### src/rtl/seq_divider_pkg.sv
// seq_divider_pkg: state encoding and sizing helper shared by the divider files
package seq_divider_pkg;
  typedef enum logic [1:0] {
    S_IDLE = 2'd0,
    S_CALC = 2'd1,
    S_DONE = 2'd2
  } state_t;
  function automatic int cnt_w(input int w);
    return (w > 2) ? $clog2(w) : 1;
  endfunction
endpackage

### src/rtl/seq_divider_step.sv
// seq_divider_step: one combinational restoring-division iteration
module seq_divider_step #(
  parameter int WIDTH = 4
) (
  input  logic [WIDTH-1:0] r,
  input  logic [WIDTH-1:0] q,
  input  logic [WIDTH-1:0] d,
  output logic [WIDTH-1:0] r_next,
  output logic [WIDTH-1:0] q_next
);
  logic [WIDTH:0] rs, t;
  // the partial remainder stays below d, so r_next always fits in WIDTH bits
  always_comb begin
    rs = {r, q[WIDTH-1]};
    t = rs - {1'b0, d};
    r_next = t[WIDTH] ? rs[WIDTH-1:0] : t[WIDTH-1:0];
    q_next = {q[WIDTH-2:0], ~t[WIDTH]};
  end
endmodule

### src/rtl/seq_divider.sv
// seq_divider: multi-cycle unsigned restoring divider with start/done handshake
module seq_divider
  import seq_divider_pkg::*;
#(
  parameter int WIDTH = 4
) (
  input  logic             clk,
  input  logic             rst_n,
  input  logic             start,
  input  logic [WIDTH-1:0] dividend,
  input  logic [WIDTH-1:0] divisor,
  output logic             busy,
  output logic             done,
  output logic [WIDTH-1:0] quot,
  output logic [WIDTH-1:0] rem,
  output logic             div_zero
);
  localparam int CNT_W = cnt_w(WIDTH);
  state_t state;
  logic [CNT_W-1:0] cnt;
  logic [WIDTH-1:0] r, q, d, r_next, q_next;
  seq_divider_step #(.WIDTH(WIDTH)) u_step (
    .r(r), .q(q), .d(d), .r_next(r_next), .q_next(q_next)
  );
  always_ff @(posedge clk or negedge rst_n) begin
    if (!rst_n) begin
      state <= S_IDLE;
      cnt <= '0;
      r <= '0;
      q <= '0;
      d <= '0;
      busy <= 1'b0;
      done <= 1'b0;
      quot <= '0;
      rem <= '0;
      div_zero <= 1'b0;
    end else begin
      done <= 1'b0;
      case (state)
        S_IDLE: if (start) begin
          d <= divisor;
          r <= '0;
          q <= dividend;
          cnt <= '0;
          busy <= 1'b1;
          if (divisor == '0) begin
            state <= S_DONE;
            done <= 1'b1;
            quot <= '1;
            rem <= dividend;
            div_zero <= 1'b1;
          end else begin
            state <= S_CALC;
          end
        end
        S_CALC: begin
          r <= r_next;
          q <= q_next;
          cnt <= cnt + 1'b1;
          if (cnt == CNT_W'(WIDTH - 1)) begin
            state <= S_DONE;
            done <= 1'b1;
            quot <= q_next;
            rem <= r_next;
            div_zero <= 1'b0;
          end
        end
        default: begin
          state <= S_IDLE;
          busy <= 1'b0;
        end
      endcase
    end
  end
endmodule

### config.mk
export PLATFORM = ihp-sg13g2
export DESIGN_NAME = seq_divider
export DESIGN_NICKNAME = d
export VERILOG_FILES = /design/src/rtl/seq_divider_pkg.sv /design/src/rtl/seq_divider_step.sv /design/src/rtl/seq_divider.sv
export SDC_FILE = /design/constraint.sdc
export NUM_CORES = 1
export LEC_CHECK = 0
export ABC_AREA = 1
export BUFFER_PORTS_ARGS = -buffer_cell sg13g2_buf_2
export CAP_MARGIN = 20
export CORE_ASPECT_RATIO = 0.75
export CORE_UTILIZATION = 31
export CTS_CLUSTER_DIAMETER = 60
export DETAILED_ROUTE_END_ITERATION = 12
export GPL_ROUTABILITY_DRIVEN = 0
export HOLD_SLACK_MARGIN = 0.06
export PLACE_DENSITY = 0.5
export SETUP_SLACK_MARGIN = 0.5
export SYNTH_ARGS = -nofsm -noshare
export SYNTH_HDL_FRONTEND = slang
export SYNTH_SLANG_ARGS = --single-unit
### constraint.sdc
create_clock -name clk -period 1.53 [get_ports clk]
set_input_delay 0.0765 -clock clk [delete_from_list [all_inputs] [get_ports clk]]
set_output_delay 0.0765 -clock clk [all_outputs]
set_load 0.005 [all_outputs]
==> results of run 1 <==
-- worst min-delay path by stage --
stage	start	end	slack, ns
4_1_cts	divisor[2]	d[2]	0.07
3_3_place_gp	divisor[1]	d[1]	0.26
3_5_place_dp	divisor[0]	d[0]	0.27
2_1_floorplan	rst_n	busy	0.17
5_1_grt	divisor[2]	d[2]	0.06
6_report	divisor[2]	d[2]	0.07
-- final cells by class --
class,count,area [sq um]
Fill cell,470,4240
Sequential cell,27,1330
Multi-Input combinational cell,92,909
Timing Repair Buffer,56,483
Inverter,24,149
Clock buffer,7,87.1
Clock inverter,1,5.44
-- cells in the final DEF (no fill, tap or decap), types with 7 or more instances in the layout --
master    netlist  layout
nand3_1        10      10
nor2_1         18      14
inv_1          20      19
dfrbpq_1       27      23
nand2_2         6      12
buf_1           2      32
a21oi_1        11      10
buf_2           0      23
a22oi_1         7       7
nand2_1        13       7
nor2_2          3       7
-- sequential cells by signal (all words and copies together) (netlist names), 2 cells and up --
| register | cells |
|---|---|
| r | 4 |
| q | 4 |
| quot | 4 |
| state | 2 |
| d | 4 |
| cnt | 2 |
| rem | 4 |
-- cell families after synthesis --
family | synth area share
XOR/XNOR | 0.0369
buffers and inverters | 0.0738
AND/OR/NAND/NOR | 0.211
multiplexers | 0.0154
flip-flops | 0.560
AO/OA/AOI/OAI | 0.103
-- routing by layer --
| layer | GRT usage | part of all wire | vias up |
|---|---|---|---|
| Metal5 | 0 | 0 | - |
| Metal4 | 0 | 0.019 | 0 |
| Metal1 | - | - | 612 |
| Metal2 | 0.112 | 0.56 | 497 |
| Metal3 | 0.0687 | 0.42 | 17 |
-- cells in the mapped netlist, drive strengths merged, types with 3 or more instances --
master	n	area, sq um
buf	3	29.0
nand2	19	160
xnor2	3	43.5
nor2b	6	54.4
nand3	10	90.7
a22oi	7	75.9
a21oi	11	99.8
o21ai	6	54.4
dfrbpq	27	1320
xor2	3	43.5
nor2	21	163
inv	24	145
-- critical path, cell delays in order, from the launching register on --
cell	delay (ns)
dfrbpq_2	0.21
inv_4	0.03
nor2_2	0.06
buf_1	0.08
buf_1	0.07
buf_1	0.06
buf_1	0.06
buf_1	0.06
buf_1	0.06
buf_1	0.07
xor2_1	0.12
nand2_2	0.07
nand3_1	0.04
nor2b_1	0.09
-- through the flow --
stage	worst slack [ns]	utilization
global route	0.224	0.411
detailed placement	0.274	0.359
CTS	0.332	0.402
finish	0.341	0.411
global placement	0.268	0.359
floorplan	0.451	-
-- where the power goes --
part / switching [uW] / internal, uW
clock network: 159 / 138
logic: 707 / 617
registers: 131 / 1410
total: 997 / 2160
-- repair_timing --
item / 4_1_cts / 5_1_grt
hold buffers: 2 / 0
pin swaps: 5 / 7
setup buffers: 22 / 4
setup endpoints to repair: 15 / 19
hold endpoints to repair: 2 / 0
gates resized for setup: 8 / 10
==> impl_metrics.sql, run 1 <==
INSERT INTO impl_metrics (metric_group, metric, value, unit) VALUES
('outcome', 'outcome', 'completed', ''),
('floorplan', 'core_area', '0.00720', 'sq mm'),
('routing', 'ant_nets', '0', ''),
('routing', 'pre_repair_dr_iteration_count', '4', ''),
('flow_run', 'drv_cap', '0', ''),
('floorplan', 'die_w', '136', 'um'),
('layout', 'syn_to_final_growth', '25.5', '%'),
('layout', 'final_net_count', '217', ''),
('synthesis', 'synth_flop_cell', 'dfrbpq_1', ''),
('critical_path', 'setup.reg_to_reg.worst_slack', '0.34', 'ns'),
('clock_network', 'cts_root_buf', 'buf_4', ''),
('grt', 'first_global_vias', '1179', ''),
('layout', 'design_area', '0.00296', 'sq mm'),
('sta', 'max_slew_margin', '0.879', ''),
('layout', 'drive_above_1_share', '0.290', ''),
('critical_path', 'crit_arrival', '1.28', 'ns'),
('routing', 'drt_iter0_markers', '62', ''),
('grt', 'grt_remaining_overflow', '0', ''),
('grt', 'grt_antenna_before_repair', '0', ''),
('place', 'total_of_buffers_placed_on_input_and_output_ports', '21', ''),
('sta', 'achievable-frequency', '0.841', 'GHz'),
('routing', 'metal2_length', '2560', 'um'),
('floorplan', 'pin_count', '22', ''),
('sta', 'fanout_violations', '0', ''),
('critical_path', 'timing.reg2reg.worst_path_depth', '13', ''),
('sta', 'setup_viol', '0', ''),
('place', 'number_of_placed_instances_with_taps_included', '171', ''),
('clock_network', 'tritoncts.num_buffers', '5', ''),
('sta', 'holdWs', '0.0737', 'ns'),
('clock_network', 'clock_tree_from_tritoncts', 'done', ''),
('sta', 'timing.final.hold_violations', '0', ''),
('synthesis', 'synth.lib_cells_used.distinct', '21', ''),
('place', 'detailed_place_hpwl', '3210', 'um'),
('routing', 'metal4RoutedLength', '86', 'um'),
('sta', 'setup_total_negative_slack', '0', 'ns'),
('sta', 'timing.final.crit_share', '0.777', ''),
('synthesis', 'seq_area_frac_synth', '0.560', ''),
('critical_path', 'timing.rr.start', 'd[0]', ''),
('sta', 'final_period_demand_of_the_worst_path', '1.19', 'ns'),
('floorplan', 'placementRows', '19', ''),
('critical_path', 'critical_path.reg2reg.endpoint', 'rem[1]', ''),
('layout', 'finalNonFillerCells', '207', ''),
('routing', 'routed_via_density', '5.44', ''),
('sta', 'final-max-slew-violation-count', '0', ''),
('floorplan', 'dieArea', '0.0150', 'sq mm'),
('routing', 'count_of_unresolved_drc_violations_after_routing', '0', ''),
('hold_path', 'worst_hold_path.num_cells', '2', ''),
('routing', 'wl_per_cell', '22.0', 'um'),
('clock_network', 'h-tree-depth', '2', ''),
('hold_path', 'hp-class', 'in2reg', ''),
('floorplan', 'die_outline_height', '111', 'um'),
('routing', 'num_vias', '1126', ''),
('grt', 'largest_net_degree_at_the_start_of_global_routing', '9', ''),
('critical_path', 'worst-path-max-fanout', '2', ''),
('clock_network', 'cts.sink_count', '27', ''),
('sta', 'post_route_clock_skew', '0.00151', 'ns'),
('synthesis', 'post_synth_inst_count', '146', ''),
('critical_path', 'path_class', 'reg2reg', ''),
('synthesis', 'yosys_register_bits', '27', ''),
('grt', 'grt_usage', '0.0441', ''),
('pwr', 'p_leak', '0.275', 'uW'),
('layout', 'antenna_cells', '0', ''),
('floorplan', 'effective_utilization_at_floorplan', '0.328', ''),
('synthesis', 'syn_area_per_cell', '16.2', 'sq um'),
('clock_network', 'insertion_delay', '0.20', 'ns'),
('critical_path', 'timing.critical_path.from', 'd[0]', ''),
('critical_path', 'crit_required', '1.62', 'ns'),
('clock_network', 'clkTransAtPathRegs', '0.05', 'ns'),
('synthesis', 'mappedNetlistNets', '157', ''),
('pwr', 'power', '3160', 'uW'),
('critical_path', 'end_kind', 'register', ''),
('synthesis', 'synthesis.yosys.warnings', '1', ''),
('routing', 'total_detailed_routing_wirelength', '4550', 'um'),
('critical_path', 'critical_path.endpoint', 'rem[1]', ''),
('sta', 'worstMarginPinSlew', '0.303', 'ns'),
('pwr', 'worst_ir_drop_on_vdd', '6.10', 'mV'),
('synthesis', 'synthesis.area', '0.00236', 'sq mm'),
('clock_network', 'cts.path.max_buffers', '2', ''),
('floorplan', 'number_of_tap_instances', '0', ''),
('critical_path', 'start_kind', 'register', ''),
('place', 'detailed_place.area', '0.00258', 'sq mm'),
('pwr', 'power.density_cell_area', '1070', 'mW/mm^2'),
('grt', 'grt_first_pass_wirelength', '7270', 'um'),
('routing', 'routed-wl-metal3', '1900', 'um'),
('sta', 'setup_repair_after_global_routing_missed_its_margin', 'true', '');
Power figures use the tool's default switching activity.
==> run 2: changes to the inputs <==
- clock period: 1.53 -> 1.1 ns (I/O delays scaled with it)
==> run 2 against run 1 <==
Compared with the run above: the run now ends with setup timing unresolved; design area up 11%; utilization is 4.4 points higher; register-to-register slack worse by 0.38 ns; clock power is 38% higher; via count grew 2.0%; final cell count is 11% higher; sequential cell count stayed put; critical path type unchanged; highest routed layer unchanged.
==> impl_metrics.sql, run 2 (synthesis gave the netlist of run 1 again) <==
INSERT INTO impl_metrics (metric_group, metric, value, unit) VALUES
('outcome', 'outcome', 'finished, violations left', ''),
('outcome', 'violations', 'setup timing', ''),
('pwr', 'p_leak', '0.264', 'uW'),
('critical_path', 'end_kind', 'register', ''),
('sta', 'setup_repair_after_global_routing_missed_its_margin', 'true', ''),
('critical_path', 'timing.critical_path.from', 'd[0]', ''),
('floorplan', 'placementRows', '19', ''),
('place', 'preCtsSetupSlack', '-0.0495', 'ns'),
('routing', 'metal2_length', '2660', 'um'),
('critical_path', 'worst-path-max-fanout', '4', ''),
('grt', 'grt_usage', '0.0446', ''),
('layout', 'design_area', '0.00328', 'sq mm'),
('layout', 'fillCellCount', '450', ''),
('sta', 'fanout_violations', '0', ''),
('critical_path', 'path_class', 'reg2reg', ''),
('sta', 'worstMarginPinSlew', '0.245', 'ns'),
('critical_path', 'start_kind', 'register', ''),
('pwr', 'worst_ir_drop_on_vdd', '9.21', 'mV'),
('sta', 'layout_setup_ws', '-0.0440', 'ns'),
('place', 'detailed_place.area', '0.00278', 'sq mm'),
('routing', 'ant_nets', '0', ''),
('routing', 'count_of_unresolved_drc_violations_after_routing', '0', ''),
('sta', 'timing.final.hold_violations', '0', ''),
('hold_path', 'hp-class', 'in2reg', ''),
('sta', 'final_period_demand_of_the_worst_path', '1.14', 'ns'),
('sta', 'final-max-slew-violation-count', '0', ''),
('clock_network', 'cts.path.max_buffers', '2', ''),
('critical_path', 'crit_required', '1.18', 'ns'),
('grt', 'grt_antenna_before_repair', '0', ''),
('routing', 'drt_iter0_markers', '50', ''),
('floorplan', 'core_area', '0.00720', 'sq mm'),
('routing', 'pre_repair_dr_iteration_count', '3', ''),
('clock_network', 'cts_root_buf', 'buf_4', ''),
('layout', 'layout.cells.most_common_list', '45 x buf_1, 25 x buf_2, 21 x dfrbpq_1', ''),
('sta', 'timing.final.crit_share', '1.04', ''),
('sta', 'post_route_clock_skew', '0.00276', 'ns'),
('routing', 'metal4RoutedLength', '21', 'um'),
('layout', 'leading_cell_type_in_the_layout_fill_and_taps_excluded', 'buf_1', ''),
('critical_path', 'path_common_cell', 'nand2_2', ''),
('layout', 'final_net_count', '239', ''),
('floorplan', 'effective_utilization_at_floorplan', '0.328', ''),
('clock_network', 'h-tree-depth', '2', ''),
('clock_network', 'clkTransAtPathRegs', '0.05', 'ns'),
('floorplan', 'dieArea', '0.0150', 'sq mm'),
('layout', 'syn_to_final_growth', '39.0', '%'),
('routing', 'wl_per_cell', '20.4', 'um'),
('clock_network', 'clock_tree_from_tritoncts', 'done', ''),
('routing', 'total_detailed_routing_wirelength', '4670', 'um'),
('critical_path', 'critical-path-slowest-cell', 'dfrbpq_2', ''),
('floorplan', 'die_outline_height', '111', 'um'),
('layout', 'antenna_cells', '0', ''),
('routing', 'routed-wl-metal3', '1990', 'um'),
('floorplan', 'pin_count', '22', ''),
('sta', 'setup_total_negative_slack', '-0.220', 'ns'),
('hold_path', 'hold_path_startpoint', 'dividend[0]', ''),
('flow_run', 'drv_cap', '0', ''),
('place', 'total_of_buffers_placed_on_input_and_output_ports', '21', ''),
('place', 'detailed_place_hpwl', '3450', 'um'),
('pwr', 'power', '4760', 'uW'),
('grt', 'grt_remaining_overflow', '0', ''),
('clock_network', 'cts.sink_count', '27', ''),
('clock_network', 'insertion_delay', '0.20', 'ns'),
('grt', 'largest_net_degree_at_the_start_of_global_routing', '9', ''),
('critical_path', 'crit_path_cell_trace', 'inv_4 -> nor2_2 -> o21ai_1 -> nand2_2 -> nand2_2 -> nand2_2 -> nand2_2 -> xnor2_1 -> nor2_2 -> nand2_2 -> nand3_1 -> nor2b_1', ''),
('sta', 'achievable-frequency', '0.874', 'GHz'),
('clock_network', 'tritoncts.num_buffers', '5', ''),
('layout', 'drive_above_1_share', '0.345', ''),
('routing', 'num_vias', '1148', ''),
('critical_path', 'timing.rr.start', 'd[0]', ''),
('sta', 'setup_viol', '7', ''),
('critical_path', 'critPathMaxStageDelay', '0.21', 'ns'),
('pwr', 'power.density_cell_area', '1450', 'mW/mm^2'),
('grt', 'first_global_vias', '1199', ''),
('critical_path', 'crit_arrival', '1.23', 'ns'),
('sta', 'max_slew_margin', '0.902', ''),
('grt', 'grt_first_pass_wirelength', '7470', 'um'),
('floorplan', 'die_w', '136', 'um'),
('floorplan', 'number_of_tap_instances', '0', ''),
('routing', 'routed_via_density', '5.01', '');
## run 2: cell count changes in the layout (fill, tap and decap cells not counted), sizes merged
cell         previous run  this run
buf                    61        81
dlygate4sd3             2         4
## run 2: per-stage QoR
step / utilization / cells / hold slack, ns
3_5_place_dp: 0.386 / 191 / 0.259
3_3_place_gp: 0.386 / 191 / 0.242
6_report: 0.456 / 229 / 0.0730
2_1_floorplan: - / 146 / 0.152
5_1_grt: 0.456 / 229 / 0.0800
4_1_cts: 0.440 / 222 / 0.0670
## run 2: final cells by class
type / count / area (sq um) / area share
clock buffer: 7 / 87.1 / 0.0265
clock inverter: 1 / 5.44 / 0.00166
inverter: 24 / 172 / 0.0525
multi-input combinational: 92 / 938 / 0.286
sequential: 27 / 1330 / 0.406
timing repair buffer: 78 / 746 / 0.227
## run 2: critical path: cells and delay by family (launching register included)
kind | cells | cell delay (ns)
xor+xnor | 1 | 0.12
compound gates | 1 | 0.08
buf+inv | 1 | 0.03
flops | 1 | 0.21
simple gates | 9 | 0.59
## run 2: power breakdown
group          switching [uW]  internal (uW)
combinational            1080           1130
clock                     219            192
sequential                176           1960
total                    1470           3280
## run 2: metal layers
layer   GRT usage  share of wire
Metal2      0.111           0.57
Metal3     0.0711           0.43
Metal4          0         0.0045
Metal5          0              0
## run 2: timing repair
item                                    CTS  global route
cloned                                    0             0
setup buffers                            19             7
gates resized for setup                  15            12
endpoints found under the hold margin     4             0
hold buffers                              4             0
endpoints found under the setup margin   27            27
pin swaps                                 8            10
## run 2: worst paths after layout
check                      slack, ns  cells past startpoint        to
max in group asynchronous       0.69                      2  div_zero
hold / removal                  0.07                      3      q[0]
hold reg to reg                 0.30                      2  div_zero
setup reg to reg               -0.04                     12    rem[3]
setup / recovery               -0.04                     12    rem[3]
min in group asynchronous       0.10                      1      busy
==> run 3: changes to the inputs <==
--- a/config.mk
+++ b/config.mk
@@ -6,5 +6,5 @@
 export NUM_CORES = 1
 export LEC_CHECK = 0
-export ABC_AREA = 1
+export ABC_AREA = 0
 export BUFFER_PORTS_ARGS = -buffer_cell sg13g2_buf_2
 export CAP_MARGIN = 20
==> constraint.sdc (replaced) <==
create_clock -name clk -period 1.1 [get_ports clk]
set_input_delay 0.055 -clock clk [delete_from_list [all_inputs] [get_ports clk]]
set_output_delay 0.055 -clock clk [all_outputs]
set_load 0.05 [all_outputs]
==> run 3 against run 2 <==
Compared with the run above: the flow still finishes with violations (setup timing); critical path type unchanged; global-route usage up 0.27 points; sequential power up 4%; utilization down 0.88 points; largest power group unchanged; sequential cell count unchanged; design area up 7.7%.
==> impl_metrics.sql, run 3 <==
INSERT INTO impl_metrics (metric_group, metric, value, unit) VALUES
('critical_path', 'timing.rr.start', 'd[1]', ''),
('outcome', 'outcome', 'finished, violations left', ''),
('clock_network', 'clock_tree_from_tritoncts', 'done', ''),
('clock_network', 'cts_root_buf', 'buf_4', ''),
('floorplan', 'effective_utilization_at_floorplan', '0.325', ''),
('place', 'detailed_place_hpwl', '3920', 'um'),
('synthesis', 'synth_commonest_cells', '27 x dfrbpq_1, 22 x nand2_1, 16 x o21ai_1', ''),
('grt', 'first_global_vias', '1316', ''),
('floorplan', 'pin_count', '22', ''),
('sta', 'timing.final.hold_violations', '0', ''),
('pwr', 'worst_ir_drop_on_vdd', '13.4', 'mV'),
('synthesis', 'synthesis.yosys.warnings', '1', ''),
('floorplan', 'placementRows', '20', ''),
('floorplan', 'core_area', '0.00791', 'sq mm'),
('synthesis', 'yosys_register_bits', '27', ''),
('grt', 'grt_antenna_before_repair', '0', ''),
('sta', 'final-max-slew-violation-count', '0', ''),
('sta', 'post_route_clock_skew', '0.00643', 'ns'),
('routing', 'drt_iter0_markers', '42', ''),
('sta', 'achievable-frequency', '0.896', 'GHz'),
('sta', 'max_slew_margin', '0.910', ''),
('critical_path', 'timing.critical_path.from', 'd[1]', ''),
('critical_path', 'start_kind', 'register', ''),
('synthesis', 'post_synthesis_compound_gate_area_fraction', '0.143', ''),
('layout', 'final_net_count', '236', ''),
('grt', 'grt_remaining_overflow', '0', ''),
('clock_network', 'tritoncts.num_buffers', '5', ''),
('synthesis', 'syn_area_per_cell', '16.3', 'sq um'),
('critical_path', 'worst-path-max-fanout', '3', ''),
('layout', 'finalNonFillerCells', '226', ''),
('synthesis', 'yosys.area.top_type_share', '0.514', ''),
('pwr', 'power.density_cell_area', '1420', 'mW/mm^2'),
('layout', 'fillCellCount', '502', ''),
('sta', 'setup_repair_after_global_routing_missed_its_margin', 'true', ''),
('pwr', 'p_leak', '0.293', 'uW'),
('layout', 'leading_cell_type_in_the_layout_fill_and_taps_excluded', 'buf_1', ''),
('clock_network', 'cts.sink_count', '27', ''),
('grt', 'largest_net_degree_at_the_start_of_global_routing', '9', ''),
('floorplan', 'number_of_tap_instances', '0', ''),
('sta', 'final_period_demand_of_the_worst_path', '1.12', 'ns'),
('synthesis', 'synth_flop_cell', 'dfrbpq_1', ''),
('hold_path', 'hp-class', 'in2async', ''),
('routing', 'pre_repair_dr_iteration_count', '4', ''),
('routing', 'ant_nets', '0', ''),
('synthesis', 'ys_top_cells_by_area', 'dfrbpq_1 51%, nand2_1 6.2%, o21ai_1 5.6%, mux2_1 4.9%, a21oi_1 4.2%', ''),
('clock_network', 'clkTransAtPathRegs', '0.05', 'ns'),
('critical_path', 'crit_required', '1.18', 'ns'),
('outcome', 'violations', 'setup timing', ''),
('floorplan', 'dieArea', '0.0160', 'sq mm'),
('sta', 'worstMarginPinSlew', '0.225', 'ns'),
('sta', 'fanout_violations', '0', ''),
('synthesis', 'mappedNetlistNets', '169', ''),
('sta', 'setup_viol', '2', ''),
('layout', 'antenna_cells', '0', ''),
('pwr', 'power', '5030', 'uW'),
('synthesis', 'yosys.area_share.xor_xnor', '0.0282', ''),
('layout', 'layout.cells.most_common_list', '31 x buf_1, 17 x dfrbpq_2, 17 x buf_2', ''),
('critical_path', 'crit_arrival', '1.19', 'ns'),
('routing', 'routed_via_density', '5.62', ''),
('floorplan', 'die_outline_height', '114', 'um'),
('flow_run', 'drv_cap', '0', ''),
('sta', 'timing.final.crit_share', '1.01', ''),
('synthesis', 'seq_area_frac_synth', '0.514', ''),
('routing', 'wl_per_cell', '23.3', 'um'),
('critical_path', 'path_class', 'reg2reg', ''),
('place', 'number_of_placed_instances_with_taps_included', '196', ''),
('synthesis', 'post_synth_and_or_nand_nor_area_fraction', '0.207', ''),
('routing', 'num_vias', '1269', ''),
('clock_network', 'insertion_delay', '0.20', 'ns'),
('place', 'preCtsSetupSlack', '-0.00733', 'ns'),
('layout', 'register_area', '0.00135', 'sq mm'),
('floorplan', 'die_w', '140', 'um'),
('synthesis', 'synthesis.area', '0.00257', 'sq mm'),
('synthesis', 'synth.area.mux_share', '0.0572', ''),
('clock_network', 'h-tree-depth', '2', ''),
('synthesis', 'synthDominantAreaCellType', 'dfrbpq_1', ''),
('layout', 'drive_above_1_share', '0.376', ''),
('synthesis', 'largest_family_of_logic_cells_by_synthesized_area', 'simple AND/OR/NAND/NOR gates', ''),
('routing', 'count_of_unresolved_drc_violations_after_routing', '0', ''),
('layout', 'layout.core_utilization', '0.447', ''),
('synthesis', 'top_count_cell_post_synth', 'dfrbpq_1', ''),
('routing', 'total_detailed_routing_wirelength', '5260', 'um'),
('sta', 'layout_setup_ws', '-0.0159', 'ns'),
('layout', 'syn_to_final_growth', '37.5', '%'),
('place', 'total_of_buffers_placed_on_input_and_output_ports', '21', ''),
('grt', 'grt_usage', '0.0473', ''),
('synthesis', 'post_synth_inst_count', '158', ''),
('synthesis', 'synth.lib_cells_used.distinct', '31', ''),
('critical_path', 'setup.reg_to_reg.worst_slack', '-0.02', 'ns'),
('layout', 'multi_input_comb_area', '0.00121', 'sq mm'),
('grt', 'grt_first_pass_wirelength', '8300', 'um'),
('clock_network', 'cts.path.max_buffers', '2', ''),
('sta', 'setup_total_negative_slack', '-0.0184', 'ns'),
('critical_path', 'end_kind', 'register', '');
==> run 3: changes by cell type in the layout (fill, tap and decap cells not counted), sizes merged, moves of 4 or more <==
cell	before	now
buf	81	68
nor2	21	15
inv	25	15
nand2b	2	6
mux2	2	8
nand3	10	4
o21ai	6	16
==> run 3: final cells by class <==
cell class / count / area share
sequential: 27 / 0.383
multi-input combinational: 112 / 0.341
timing repair buffer: 65 / 0.225
clock buffer: 7 / 0.0246
inverter: 14 / 0.0241
clock inverter: 1 / 0.00154
==> run 3: what timing repair did <==
action / 4_1_cts / 5_1_grt
endpoints found under the hold margin: 4 / 0
setup endpoints to repair: 36 / 37
resized for setup: 40 / 20
pin swaps: 10 / 12
setup buffers: 15 / 3
hold buffers: 4 / 0
==> run 3: layer usage <==
| metal | track usage | vias up | wire, um |
|---|---|---|---|
| Metal5 | 0 | - | 0 |
| Metal4 | 0 | 0 | 49 |
| Metal3 | 0.0772 | 10 | 2450 |
| Metal2 | 0.117 | 565 | 2760 |
| Metal1 | - | 694 | - |
==> run 3: kinds of logic (layout without fill, tap and decap cells) <==
kind of cell,after synthesis,count (layout)
compound gates,37,37
xor+xnor,5,5
buf+inv,19,87
flops,27,27
mux,8,8
simple gates,62,62
==> run 3: worst paths after layout <==
path                             to  cells past startpoint
min in group clk               q[3]                      3
hold reg to reg            div_zero                      2
setup / recovery               r[0]                      6
max in group asynchronous      q[3]                      2
setup reg to reg               r[0]                      6
hold / removal              quot[2]                      1
==> run 3: report_power, final <==
group / switching (uW) / total (uW) / internal [uW]
Clock: 221 / 412 / 192
Combinational: 1190 / 2390 / 1200
Sequential: 250 / 2230 / 1980
==> run 3: worst max-delay path, stage by stage, from the launching register on <==
cell,delay [ns]
dfrbpq_2,0.20
nor2b_2,0.09
or2_1,0.11
a22oi_1,0.18
mux2_2,0.24
xor2_1,0.10
o21ai_1,0.09
==> run 3: through the flow <==
step	instance area (sq um)	hold WS (ns)
final	3530	0.0802
after global routing	3530	0.0757
after CTS	3410	0.0766
after detailed placement	2930	0.233
after global placement	2930	0.233
after floorplan	2640	0.148
